===== config.mk =====
export PLATFORM = asap7
export DESIGN_NAME = keypad_scanner
export DESIGN_NICKNAME = d
export VERILOG_FILES = /design/src/rtl/keypad_scanner.sv
export SDC_FILE = /design/constraint.sdc
export NUM_CORES = 1
export LEC_CHECK = 0
export ABC_AREA = 1
export CELL_PAD_IN_SITES_DETAIL_PLACEMENT = 1
export CELL_PAD_IN_SITES_GLOBAL_PLACEMENT = 1
export CORE_MARGIN = 1
export CORE_UTILIZATION = 55
export CORNER = TC
export DETAILED_ROUTE_END_ITERATION = 10
export DONT_BUFFER_PORTS = 1
export GPL_TIMING_DRIVEN = 0
export PLACE_DENSITY = 0.9
export SLEW_MARGIN = 25
export SYNTH_ARGS = -nofsm -noshare
export SYNTH_HDL_FRONTEND = slang
export SYNTH_SLANG_ARGS = --single-unit

===== constraint.sdc =====
# times in ps, capacitances in fF
create_clock -name clk -period 740 [get_ports clk]
set_input_delay 148 -clock clk [delete_from_list [all_inputs] [get_ports clk]]
set_output_delay 148 -clock clk [all_outputs]
set_load 0.5 [all_outputs]

===== src/rtl/keypad_scanner.sv =====
// 4x4 matrix keypad scanner: drives one-hot rows, synchronizes and debounces the
// columns, and emits one key code pulse per debounced press.
module keypad_scanner #(
    parameter int SCAN_DIV   = 16,
    parameter int DEB_CYCLES = 64
) (
    input  logic       clk,
    input  logic       n_reset,
    input  logic [3:0] columnas,
    output logic [3:0] filas,
    output logic [3:0] tecla,
    output logic       tecla_valida,
    output logic       tecla_presionada
);

    localparam int SW = (SCAN_DIV > 1) ? $clog2(SCAN_DIV) : 1;
    localparam int DW = (DEB_CYCLES > 1) ? $clog2(DEB_CYCLES) : 1;
    localparam logic [SW-1:0] SCAN_LAST = SW'(SCAN_DIV - 1);
    localparam logic [DW-1:0] DEB_LAST  = DW'(DEB_CYCLES - 1);

    localparam logic [1:0] ST_SCAN      = 2'd0;
    localparam logic [1:0] ST_DEB_PRESS = 2'd1;
    localparam logic [1:0] ST_PRESSED   = 2'd2;
    localparam logic [1:0] ST_DEB_REL   = 2'd3;

    logic [1:0]    r_state;
    logic [SW-1:0] r_scan_cnt;
    logic [DW-1:0] r_deb_cnt;
    logic [3:0]    r_sync1;
    logic [3:0]    r_col_s;
    logic [3:0]    r_cap;
    logic [3:0]    r_filas;
    logic [3:0]    r_tecla;
    logic          r_valida;
    logic          r_presionada;
    logic          w_cap_onehot;
    logic [3:0]    w_code;

    function automatic logic [1:0] oh2idx(input logic [3:0] oh);
        logic [1:0] idx;
        case (oh)
            4'b0001: idx = 2'd0;
            4'b0010: idx = 2'd1;
            4'b0100: idx = 2'd2;
            default: idx = 2'd3;
        endcase
        return idx;
    endfunction

    // Row-major keypad legend; row 3 carries '*'=E, '0', '#'=F, 'D'.
    function automatic logic [3:0] key_map(input logic [3:0] row_oh, input logic [3:0] col_oh);
        logic [3:0] code;
        case ({oh2idx(row_oh), oh2idx(col_oh)})
            4'h0: code = 4'h1;
            4'h1: code = 4'h2;
            4'h2: code = 4'h3;
            4'h3: code = 4'hA;
            4'h4: code = 4'h4;
            4'h5: code = 4'h5;
            4'h6: code = 4'h6;
            4'h7: code = 4'hB;
            4'h8: code = 4'h7;
            4'h9: code = 4'h8;
            4'hA: code = 4'h9;
            4'hB: code = 4'hC;
            4'hC: code = 4'hE;
            4'hD: code = 4'h0;
            4'hE: code = 4'hF;
            default: code = 4'hD;
        endcase
        return code;
    endfunction

    function automatic logic [3:0] rotl(input logic [3:0] f);
        return {f[2:0], f[3]};
    endfunction

    assign w_cap_onehot = (r_cap != 4'b0000) && ((r_cap & (r_cap - 4'b0001)) == 4'b0000);
    assign w_code       = key_map(r_filas, r_cap);

    always_ff @(posedge clk or negedge n_reset) begin
        if (!n_reset) begin
            r_state      <= ST_SCAN;
            r_scan_cnt   <= '0;
            r_deb_cnt    <= '0;
            r_sync1      <= 4'b0000;
            r_col_s      <= 4'b0000;
            r_cap        <= 4'b0000;
            r_filas      <= 4'b0001;
            r_tecla      <= 4'h0;
            r_valida     <= 1'b0;
            r_presionada <= 1'b0;
        end else begin
            r_sync1  <= columnas;
            r_col_s  <= r_sync1;
            r_valida <= 1'b0;
            case (r_state)
                ST_SCAN: begin
                    // Column lines need a few cycles to settle after a row change,
                    // so they are only judged at the end of each row slot.
                    if (r_scan_cnt == SCAN_LAST) begin
                        r_scan_cnt <= '0;
                        if (r_col_s == 4'b0000) begin
                            r_filas <= rotl(r_filas);
                        end else begin
                            r_cap     <= r_col_s;
                            r_deb_cnt <= '0;
                            r_state   <= ST_DEB_PRESS;
                        end
                    end else begin
                        r_scan_cnt <= r_scan_cnt + 1'b1;
                    end
                end
                ST_DEB_PRESS: begin
                    if (r_col_s != r_cap) begin
                        r_scan_cnt <= '0;
                        r_deb_cnt  <= '0;
                        r_state    <= ST_SCAN;
                    end else if (r_deb_cnt == DEB_LAST) begin
                        r_deb_cnt <= '0;
                        r_state   <= ST_PRESSED;
                        // Chords within a row are swallowed: wait for release silently.
                        if (w_cap_onehot) begin
                            r_tecla      <= w_code;
                            r_valida     <= 1'b1;
                            r_presionada <= 1'b1;
                        end
                    end else begin
                        r_deb_cnt <= r_deb_cnt + 1'b1;
                    end
                end
                ST_PRESSED: begin
                    if (r_col_s == 4'b0000) begin
                        r_deb_cnt <= '0;
                        r_state   <= ST_DEB_REL;
                    end
                end
                ST_DEB_REL: begin
                    if (r_col_s != 4'b0000) begin
                        r_deb_cnt <= '0;
                        r_state   <= ST_PRESSED;
                    end else if (r_deb_cnt == DEB_LAST) begin
                        r_deb_cnt    <= '0;
                        r_scan_cnt   <= '0;
                        r_presionada <= 1'b0;
                        r_filas      <= rotl(r_filas);
                        r_state      <= ST_SCAN;
                    end else begin
                        r_deb_cnt <= r_deb_cnt + 1'b1;
                    end
                end
                default: begin
                    r_scan_cnt <= '0;
                    r_deb_cnt  <= '0;
                    r_state    <= ST_SCAN;
                end
            endcase
        end
    end

    assign filas            = r_filas;
    assign tecla            = r_tecla;
    assign tecla_valida     = r_valida;
    assign tecla_presionada = r_presionada;

endmodule


==> results of run 1 <==
==> layout by cell type (no fill, tap or decap), types with 6 or more instances in the layout <==
cell type	n
AO21x1_ASAP7_75t_R	12
NOR2x2_ASAP7_75t_R	8
DFFASRHQNx1_ASAP7_75t_R	34
AOI21x1_ASAP7_75t_R	6
NAND2x2_ASAP7_75t_R	7
INVx1_ASAP7_75t_R	31
BUFx2_ASAP7_75t_R	6
TIEHIx1_ASAP7_75t_R	34
XOR2x2_ASAP7_75t_R	10
AND2x2_ASAP7_75t_R	7
NOR2x1_ASAP7_75t_R	28
NAND2x1_ASAP7_75t_R	36
OAI21x1_ASAP7_75t_R	24
==> final cells by class <==
class                           count  area (um2)  share of cell area
Clock buffer                        5       0.365              0.0100
Tap cell                           56        1.63              0.0449
Multi-Input combinational cell    160        17.5               0.481
Clock inverter                      3       0.248             0.00682
Sequential cell                    34        12.9               0.354
Inverter                           37        1.75              0.0481
Tie cell                           34        1.49              0.0409
Buffer                              5       0.510              0.0140
==> kinds of logic (layout without fill, tap and decap cells) <==
kind of cell / count (synthesis) / after routing / share of synthesized area
compound gates: 51 / 51 / 0.171
xor+xnor: 10 / 10 / 0.0491
buf+inv: 42 / 50 / 0.0692
flops: 34 / 34 / 0.394
other cells: 1 / 34 / 0.00134
simple gates: 99 / 99 / 0.315
==> synthesized netlist by cell type <==
cell | number | share of area
INVx4_ASAP7_75t_R | 1 | 0.0027
INVx3_ASAP7_75t_R | 1 | 0.0022
NOR3x2_ASAP7_75t_R | 2 | 0.018
OR3x1_ASAP7_75t_R | 5 | 0.013
INVx1_ASAP7_75t_R | 31 | 0.041
BUFx2_ASAP7_75t_R | 1 | 0.0022
OA21x2_ASAP7_75t_R | 5 | 0.016
NOR2x2_ASAP7_75t_R | 8 | 0.036
NAND2x2_ASAP7_75t_R | 7 | 0.031
XOR2x2_ASAP7_75t_R | 10 | 0.049
BUFx6f_ASAP7_75t_R | 1 | 0.0045
AOI21x1_ASAP7_75t_R | 6 | 0.021
AND3x1_ASAP7_75t_R | 1 | 0.0027
NOR2x1_ASAP7_75t_R | 28 | 0.075
TIEHIx1_ASAP7_75t_R | 1 | 0.0013
OAI21x1_ASAP7_75t_R | 24 | 0.086
AND2x4_ASAP7_75t_R | 2 | 0.0089
NAND2x1_ASAP7_75t_R | 36 | 0.096
AOI22x1_ASAP7_75t_R | 1 | 0.0045
AO21x1_ASAP7_75t_R | 12 | 0.032
BUFx4f_ASAP7_75t_R | 1 | 0.0036
BUFx3_ASAP7_75t_R | 2 | 0.0054
AO22x1_ASAP7_75t_R | 3 | 0.012
INVx2_ASAP7_75t_R | 4 | 0.0071
DFFASRHQNx1_ASAP7_75t_R | 34 | 0.39
NAND3x1_ASAP7_75t_R | 3 | 0.015
AND2x2_ASAP7_75t_R | 7 | 0.019
==> through the flow <==
stage	instance area, um2	setup WS, ps	std cells	util
5_1_grt	36.4	412	334	0.627
3_3_place_gp	35.8	462	326	0.617
4_1_cts	36.4	418	334	0.627
6_report	36.4	420	334	0.627
3_5_place_dp	35.8	457	326	0.617
2_1_floorplan	34.1	474	270	-
==> power by group through the flow <==
stage,Sequential (mW),Clock [mW],Combinational [mW]
3_5_place_dp,0.0643,0,0.111
5_1_grt,0.0634,0.0312,0.117
4_1_cts,0.0628,0.0298,0.111
6_report,0.0627,0.0291,0.110
3_3_place_gp,0.0640,0,0.109
2_1_floorplan,0.0632,0,0.102
==> worst min-delay path by stage <==
stage,cells past startpoint,start,end
after floorplan,1,r_sync1[0]$_DFF_PN0_,r_col_s[0]$_DFF_PN0_
after global placement,1,r_sync1[0]$_DFF_PN0_,r_col_s[0]$_DFF_PN0_
after detailed placement,1,r_sync1[1]$_DFF_PN0_,r_col_s[1]$_DFF_PN0_
after CTS,1,r_sync1[1]$_DFF_PN0_,r_col_s[1]$_DFF_PN0_
after global routing,1,r_sync1[1]$_DFF_PN0_,r_col_s[1]$_DFF_PN0_
final,1,r_sync1[1]$_DFF_PN0_,r_col_s[1]$_DFF_PN0_
==> flip-flops by register name, indices dropped and copies added (netlist names) <==
name and count:
r_col_s 4, tecla_valida 1, r_cap 4, r_sync1 4, r_state 2, tecla 4, r_scan_cnt 4, filas 4
tecla_presionada 1, r_deb_cnt 6
==> routing by layer <==
metal / global-route usage / part of all wire
M3: 0.162 / 0.55
M6: 0 / 0
M4: 0.0240 / 0.067
M2: 0.143 / 0.37
M5: 0.0172 / 0.018
M7: 0 / 0
==> impl_metrics.toml, run 1 <==
[detailed_routing]
vias_per_cell = 5.71
routedLengthm2_um = 187
route.detailed.drc = 0
ant_nets = 0
vias = 1907
drt-total-wl_um = 509
wl_m4_um = 34
detailedRoute.firstPassIterationCount = 2
wl_m3_um = 278
detail_route.iter0.violations = 10
avgRoutedWirePerCell_um = 1.52

[power_and_ir_drop]
vdd_ir_drop_max_uv = 1180
internal_power_component_mw = 0.104
share_seq_of_total_power = 0.310
p_leak_nw = 25.6
clockPowerShare = 0.144
power.net_switching_mw = 0.0979
finalPower_mw = 0.202
p_per_area_nw_per_um2 = 5560
swShare = 0.484
p_comb_frac = 0.546

[critical_path]
slowest_stage = "DFFASRHQNx1_ASAP7_75t_R"
path_class = "flop to output pin"
arrival_ps = 172
critical_path.top_delay_family = "flip-flops"
crit_path_cell_trace = "INVx1"
setup.worst_path.start_class = "flop"
worstSetupPathDepth = 1
cp_max_fo = 5
worstPathRequired_ps = 592
worstSetupEndpoint = "filas[2]"
worst-r2r-setup-slack_ps = 456
cp.buffers_inverters = 1
timing.critical_path.from = "filas[2]$_DFFE_PN0P_"
worstReg2RegStart = "r_col_s[2]$_DFF_PN0_"
reg2regPathDepth = 7
worst_r2r_endpoint = "r_scan_cnt[0]$_DFFE_PN0P_"
crit_path_end_kind = "output pin"
slowest_delay_ps = 85

[clock_network]
clockRootBuffer = "BUFx2_ASAP7_75t_R"
cts_max_path_buffers = 2
sink_count = 34
clkTransAtPathRegs_ps = 36
cts_setup_buffers = 0
hold_buffers = 0
tritoncts.num_buffers = 5
post_cts.resized_instances = 0
clk-insertion-delay-late_ps = 54
tritoncts = "built"
cts_max_level = 2

[floorplanning]
core_outline_area_um2 = 58.0
fp.dieH_um = 9.71
initial_core_utilization = 0.564
die_x_extent_um = 9.71
total_die_area_um2 = 94.2
placement_rows = 28
floorplan.io_pins = 16

[cells_and_area]
post_route_cells_drive_above_1_share = 0.216
synthToLayoutAreaGrowth_pct = 11.3
antenna-diode-count = 0
num-fill-cells = 437
design.final.nets = 283

[sta]
fin_crit_sh = 0.432
setup_violations = 0
finClkSkew_ps = 5.49
worst_hold_slack_ps = 41.4
fin_setup_tns_ps = 0
timing.final.crit_period_ps = 320
timing_hold_violations_final = 0
finalMaxSlewViolations = 0
worst_pin_slew_ps = 70.4
rsz0062_at_grt = "no"
highest_clock_rate_ghz = 3.12
slew_headroom = 0.780

[global_route]
largest_net_degree_at_the_start_of_global_routing = 35
grt_remaining_overflow = 0
grt_util_all_layers = 0.0719
number_of_global_route_vias_before_repair = 1949
first_pass_grt_wire_length_um = 882

[logic_synthesis]
flop_and_latch_count_out_of_synthesis = 34
yosys_warnings = 1
instance_count_of_the_mapped_netlist = 237
syn_area_per_cell_um2 = 0.138
post_synth_num_cell_types = 27
seq_area_frac_synth = 0.394
synth.cell_area_um2 = 32.7

[placed_design]
gp_congestion = 0.534
dp_hpwl_um = 415
port_buffers = 0

[outcome]
run_status = "complete, no violations"

[hold_path]
hold_path.class = "flop to flop"

[job]
max_cap_violations = 0
No activity file was read; power rests on OpenSTA's default activity.
==> run 2: changes to the inputs <==
ABC_AREA = 0   (was 1)
CORE_UTILIZATION = 51   (was 55)
PLACE_DENSITY = 0.84   (was 0.9)
clock period = 310 ps   (was 740 ps; I/O delays follow)
==> impl_metrics.toml, run 2 <==
[sta]
fin_ws_ps = 28.1
fin_setup_tns_ps = 0
rsz0062_at_grt = "no"
fin_crit_sh = 0.909
slew_headroom = 0.548
timing_hold_violations_final = 0
timing.final.crit_period_ps = 282
highest_clock_rate_ghz = 3.55
worst_pin_slew_ps = 144
finClkSkew_ps = 4.68
finalMaxSlewViolations = 0
setup_violations = 0

[logic_synthesis]
synthDominantCellAreaShare = 0.455
ys.flop_type = "DFFASRHQNx1_ASAP7_75t_R"
synthArstFlopShare = 1.00
synthTopCellsByArea = "DFFASRHQNx1_ASAP7_75t_R, INVx1_ASAP7_75t_R, OA21x2_ASAP7_75t_R, AND3x1_ASAP7_75t_R, AO21x1_ASAP7_75t_R"
leading_cell_type_by_number_of_instances_after_synthesis = "INVx1_ASAP7_75t_R"
flop_and_latch_count_out_of_synthesis = 34
seq_area_frac_synth = 0.455
post_synth_num_cell_types = 32
syn_area_per_cell_um2 = 0.140
yosys_warnings = 1
instance_count_of_the_mapped_netlist = 202
synth_common_cells = "INVx1_ASAP7_75t_R, DFFASRHQNx1_ASAP7_75t_R, AND3x1_ASAP7_75t_R, OA21x2_ASAP7_75t_R, AO21x1_ASAP7_75t_R"
synth.cell_area_um2 = 28.3
post-synth-top-area-cell = "DFFASRHQNx1_ASAP7_75t_R"

[floorplanning]
initial_core_utilization = 0.525
total_die_area_um2 = 89.3
floorplan.io_pins = 16
core_outline_area_um2 = 53.9
die_x_extent_um = 9.45
placement_rows = 27
fp.dieH_um = 9.45

[detailed_routing]
avgRoutedWirePerCell_um = 1.61
route.detailed.drc = 0
drt-total-wl_um = 494
detail_route.iter0.violations = 41
vias = 1906
vias_per_cell = 6.23
ant_nets = 0
detailedRoute.firstPassIterationCount = 2

[critical_path]
setup.worst_path.start_class = "flop"
worst_r2r_endpoint = "tecla[0]$_DFFE_PN0P_"
arrival_ps = 319
cp_max_fo = 7
worstPathRequired_ps = 347
worstReg2RegStart = "r_deb_cnt[3]$_DFFE_PN0P_"
worstSetupEndpoint = "tecla[0]$_DFFE_PN0P_"
slowest_delay_ps = 76
timing.critical_path.from = "r_deb_cnt[3]$_DFFE_PN0P_"
path_class = "flop to flop"
worstSetupPathDepth = 5
reg2regPathDepth = 5
critical_path.top_delay_family = "simple AND/OR/NAND/NOR gates"
crit_path_end_kind = "flop"
cp.buffers_inverters = 0
slowest_stage = "DFFASRHQNx1_ASAP7_75t_R"
worst-r2r-setup-slack_ps = 28
crit_path_cell_trace = "OR5x2 > NOR2x1 > OA221x2 > AND2x2 > AO31x2"

[power_and_ir_drop]
finalPower_mw = 0.448
vdd_ir_drop_max_uv = 2700
p_per_area_nw_per_um2 = 13700
p_leak_nw = 22.5

[global_route]
grt_remaining_overflow = 0
first_pass_grt_wire_length_um = 840
largest_net_degree_at_the_start_of_global_routing = 35
grt_util_all_layers = 0.0729
number_of_global_route_vias_before_repair = 1902

[placed_design]
dp_hpwl_um = 373
gp_congestion = 0.521
port_buffers = 0
dp_cells = 289
place_ws_ps = 34.5

[cells_and_area]
stdcell_count = 306
final_common_cell = "INVx1_ASAP7_75t_R"
antenna-diode-count = 0
design.final.nets = 257
synthToLayoutAreaGrowth_pct = 15.9
num-fill-cells = 413
largest_register_ffs = 6
final_cell_mix = "INVx1_ASAP7_75t_R, DFFASRHQNx1_ASAP7_75t_R, TIEHIx1_ASAP7_75t_R, BUFx2_ASAP7_75t_R, AND3x1_ASAP7_75t_R"
largest-register = "r_deb_cnt"
post_route_cells_drive_above_1_share = 0.270

[clock_network]
hold_buffers = 5
tritoncts = "built"
cts_setup_buffers = 0
sink_count = 34
clockRootBuffer = "BUFx2_ASAP7_75t_R"
clk-insertion-delay-late_ps = 52
post_cts.resized_instances = 0
cts_max_path_buffers = 2
cts_max_level = 2
clkTransAtPathRegs_ps = 33
tritoncts.num_buffers = 5

[hold_path]
hold_path.class = "primary input to flop"

[outcome]
run_status = "complete, no violations"

[job]
max_cap_violations = 0
## run 2: cell types whose count changed after synthesis, moves of 8 or more
cell,previous run,this run
OAI21x1_ASAP7_75t_R,24,4
OA21x2_ASAP7_75t_R,5,14
NOR2x2_ASAP7_75t_R,8,0
NOR2x1_ASAP7_75t_R,28,3
NAND2x1_ASAP7_75t_R,36,11
AND3x1_ASAP7_75t_R,1,15
## run 2: worst min path at each step
stage / start / slack [ps] / depth (start not counted) / end
2_1_floorplan: n_reset / 35 / 0 / filas[0]$_DFFE_PN1P_
3_3_place_gp: n_reset / 41 / 0 / r_scan_cnt[2]$_DFFE_PN0P_
3_5_place_dp: n_reset / 42 / 0 / r_scan_cnt[1]$_DFFE_PN0P_
4_1_cts: columnas[2] / 3 / 1 / r_sync1[2]$_DFF_PN0_
5_1_grt: columnas[0] / 16 / 2 / r_sync1[0]$_DFF_PN0_
6_report: columnas[0] / 21 / 2 / r_sync1[0]$_DFF_PN0_
## run 2: final cells by class
class                   count  area [um2]  area share
tie cells                  34        1.49      0.0453
plain buffers               9       0.758      0.0231
multi-input cells         123        13.1       0.399
flip-flops and latches     34        12.9       0.393
clock inverters             1      0.0875     0.00267
repair buffers              9       0.656      0.0200
inverters                  35        1.53      0.0466
well taps                  54        1.57      0.0480
clock buffers               7       0.744      0.0227
## run 2: through the flow
step	hold WS, ps	instance area (um2)	util
6_report	21.4	32.8	0.609
5_1_grt	15.6	32.8	0.609
4_1_cts	2.86	32.5	0.603
3_5_place_dp	41.6	31.3	0.581
3_3_place_gp	41.4	31.3	0.581
2_1_floorplan	35.3	29.8	-
## run 2: per-layer routing
layer | routed length (um) | vias to the layer above | GRT usage
M4 | 34 | 14 | 0.0227
M5 | 10 | 0 | 0.0193
M2 | 193 | 1071 | 0.153
M6 | 0 | 0 | 0
M3 | 255 | 66 | 0.158
M7 | 0 | - | 0
M1 | - | 755 | -
## run 2: power by group
part / switching, mW / internal, mW / leakage, nW
clock: 0.0450 / 0.0422 / 0.989
sequential: 0.0255 / 0.127 / 5.41
combinational: 0.105 / 0.104 / 16.1
## run 2: cells by family (layout without fill, tap and decap cells)
group,after synthesis,count (layout),synth area share
DFF,34,34,0.455
xor gates and xnor gates,6,6,0.0345
buffers and inverters,44,61,0.0808
AOI/OAI and AO/OA,56,56,0.227
and+or+nand+nor,61,61,0.201
other,1,34,0.00154
==> run 3: changes to the inputs <==
CELL_PAD_IN_SITES_DETAIL_PLACEMENT = 0   (was 1)
CELL_PAD_IN_SITES_GLOBAL_PLACEMENT = 2   (was 1)
CORE_UTILIZATION = 43   (was 51)
==> impl_metrics.toml, run 3 (synthesis results as in run 2) <==
[detailed_routing]
vias_per_cell = 6.16
route.detailed.drc = 0
ant_nets = 0
drt-total-wl_um = 458
vias = 1879
detail_route.iter0.violations = 37
avgRoutedWirePerCell_um = 1.50
detailedRoute.firstPassIterationCount = 2

[sta]
finalMaxSlewViolations = 0
fin_setup_tns_ps = 0
fin_crit_sh = 0.920
finClkSkew_ps = 6.05
slew_headroom = 0.530
timing.final.crit_period_ps = 285
worst_pin_slew_ps = 150
timing_hold_violations_final = 0
setup_violations = 0
highest_clock_rate_ghz = 3.51
rsz0062_at_grt = "no"

[clock_network]
tritoncts.num_buffers = 5
post_cts.resized_instances = 0
cts_max_level = 2
cts_max_path_buffers = 2
clockRootBuffer = "BUFx2_ASAP7_75t_R"
clk-insertion-delay-late_ps = 52
tritoncts = "built"
clkTransAtPathRegs_ps = 34
sink_count = 34

[outcome]
run_status = "complete, no violations"

[cells_and_area]
final_common_cell = "INVx1_ASAP7_75t_R"
antenna-diode-count = 0
post_route_cells_drive_above_1_share = 0.255
design.final.nets = 253
largest_register_ffs = 6
largest-register = "r_deb_cnt"
final_cell_mix = "INVx1_ASAP7_75t_R, DFFASRHQNx1_ASAP7_75t_R, TIEHIx1_ASAP7_75t_R, BUFx2_ASAP7_75t_R, AND3x1_ASAP7_75t_R"
synthToLayoutAreaGrowth_pct = 14.2
num-fill-cells = 339

[floorplanning]
total_die_area_um2 = 102
floorplan.io_pins = 16
fp.dieH_um = 10.1
initial_core_utilization = 0.449
core_outline_area_um2 = 63.0
placement_rows = 29
die_x_extent_um = 10.1

[hold_path]
hold_path.class = "primary input to flop"
timing.hold.worst_path_depth = 1

[critical_path]
arrival_ps = 332
reg2regPathDepth = 6
crit_path_end_kind = "flop"
path_class = "flop to flop"
setup.worst_path.start_class = "flop"
worstPathRequired_ps = 357
cp_max_fo = 7

[global_route]
grt_util_all_layers = 0.0589
grt_remaining_overflow = 0
number_of_global_route_vias_before_repair = 1771
largest_net_degree_at_the_start_of_global_routing = 35
first_pass_grt_wire_length_um = 772

[placed_design]
dp_hpwl_um = 334
port_buffers = 0
gp_congestion = 0.542

[job]
max_cap_violations = 0

[power_and_ir_drop]
vdd_ir_drop_max_uv = 3160
finalPower_mw = 0.423
p_leak_nw = 21.7
p_per_area_nw_per_um2 = 13100
==> run 3: cell count changes in the layout (fill, tap and decap cells not counted) <==
cell,change
BUFx8_ASAP7_75t_R,-1
BUFx2_ASAP7_75t_R,-3
BUFx10_ASAP7_75t_R,-1
==> run 3: final cells by class <==
type,instances,area [um2],area share
Multi-Input combinational cell,123,13.1,0.405
Sequential cell,34,12.9,0.399
Buffer,9,0.758,0.0234
Timing Repair Buffer,5,0.365,0.0113
Clock buffer,6,0.437,0.0135
Tie cell,34,1.49,0.0460
Inverter,35,1.53,0.0473
Tap cell,58,1.69,0.0523
Clock inverter,1,0.0875,0.00271
==> run 3: metrics by stage <==
step | instances | instance area (um2) | setup WS, ps | hold slack, ps | util
finish | 305 | 32.3 | 24.7 | 7.28 | 0.513
global route | 305 | 32.3 | 17.1 | 0.294 | 0.513
CTS | 305 | 32.3 | 25.8 | 3.89 | 0.513
detailed placement | 293 | 31.4 | 33.4 | 37.8 | 0.499
global placement | 293 | 31.4 | 32.6 | 37.6 | 0.499
floorplan | 235 | 29.8 | 46.4 | 35.3 | -
==> run 3: path summary, 6_finish.rpt <==
check,startpoint,end,slack (ps)
max in group asynchronous,n_reset,filas[0]$_DFFE_PN1P_,210
min in group asynchronous,n_reset,r_scan_cnt[3]$_DFFE_PN0P_,33
worst max register to register,r_scan_cnt[1]$_DFFE_PN0P_,r_deb_cnt[5]$_DFFE_PN0P_,25
worst max-delay path,r_scan_cnt[1]$_DFFE_PN0P_,r_deb_cnt[5]$_DFFE_PN0P_,25
worst min register to register,r_sync1[3]$_DFF_PN0_,r_col_s[3]$_DFF_PN0_,45
worst min-delay path,columnas[3],r_sync1[3]$_DFF_PN0_,7
==> run 3: power breakdown <==
| part | total, mW | switching, mW | internal [mW] |
|---|---|---|---|
| combinational | 0.208 | 0.104 | 0.103 |
| sequential | 0.152 | 0.0253 | 0.127 |
| clock | 0.0635 | 0.0423 | 0.0212 |
| total | 0.423 | 0.172 | 0.251 |
==> run 3: worst max-delay path, cell delays in order, from the launching register on <==
cell                     delay (ps)
DFFASRHQNx1_ASAP7_75t_R          81
OR4x1_ASAP7_75t_R                57
OR3x1_ASAP7_75t_R                33
OA211x2_ASAP7_75t_R              37
BUFx6f_ASAP7_75t_R               21
AO21x1_ASAP7_75t_R               25
AO21x2_ASAP7_75t_R               25
==> run 3: metal layers <==
layer  share of wire  up-vias  routed length, um  global-route usage
M3              0.49       74                224               0.117
M4             0.072       15                 33              0.0211
M6                 0        0                  0                   0
M5             0.024        0                 11              0.0161
M1                 -      746                  -                   -
M2              0.41     1044                188               0.133
M7                 0        -                  0                   0
==> run 3: what timing repair did <==
action                                 CTS  global route
setup buffers                            0             0
setup endpoints to repair                0             0
endpoints found under the hold margin   38             0
hold buffers                             5             0
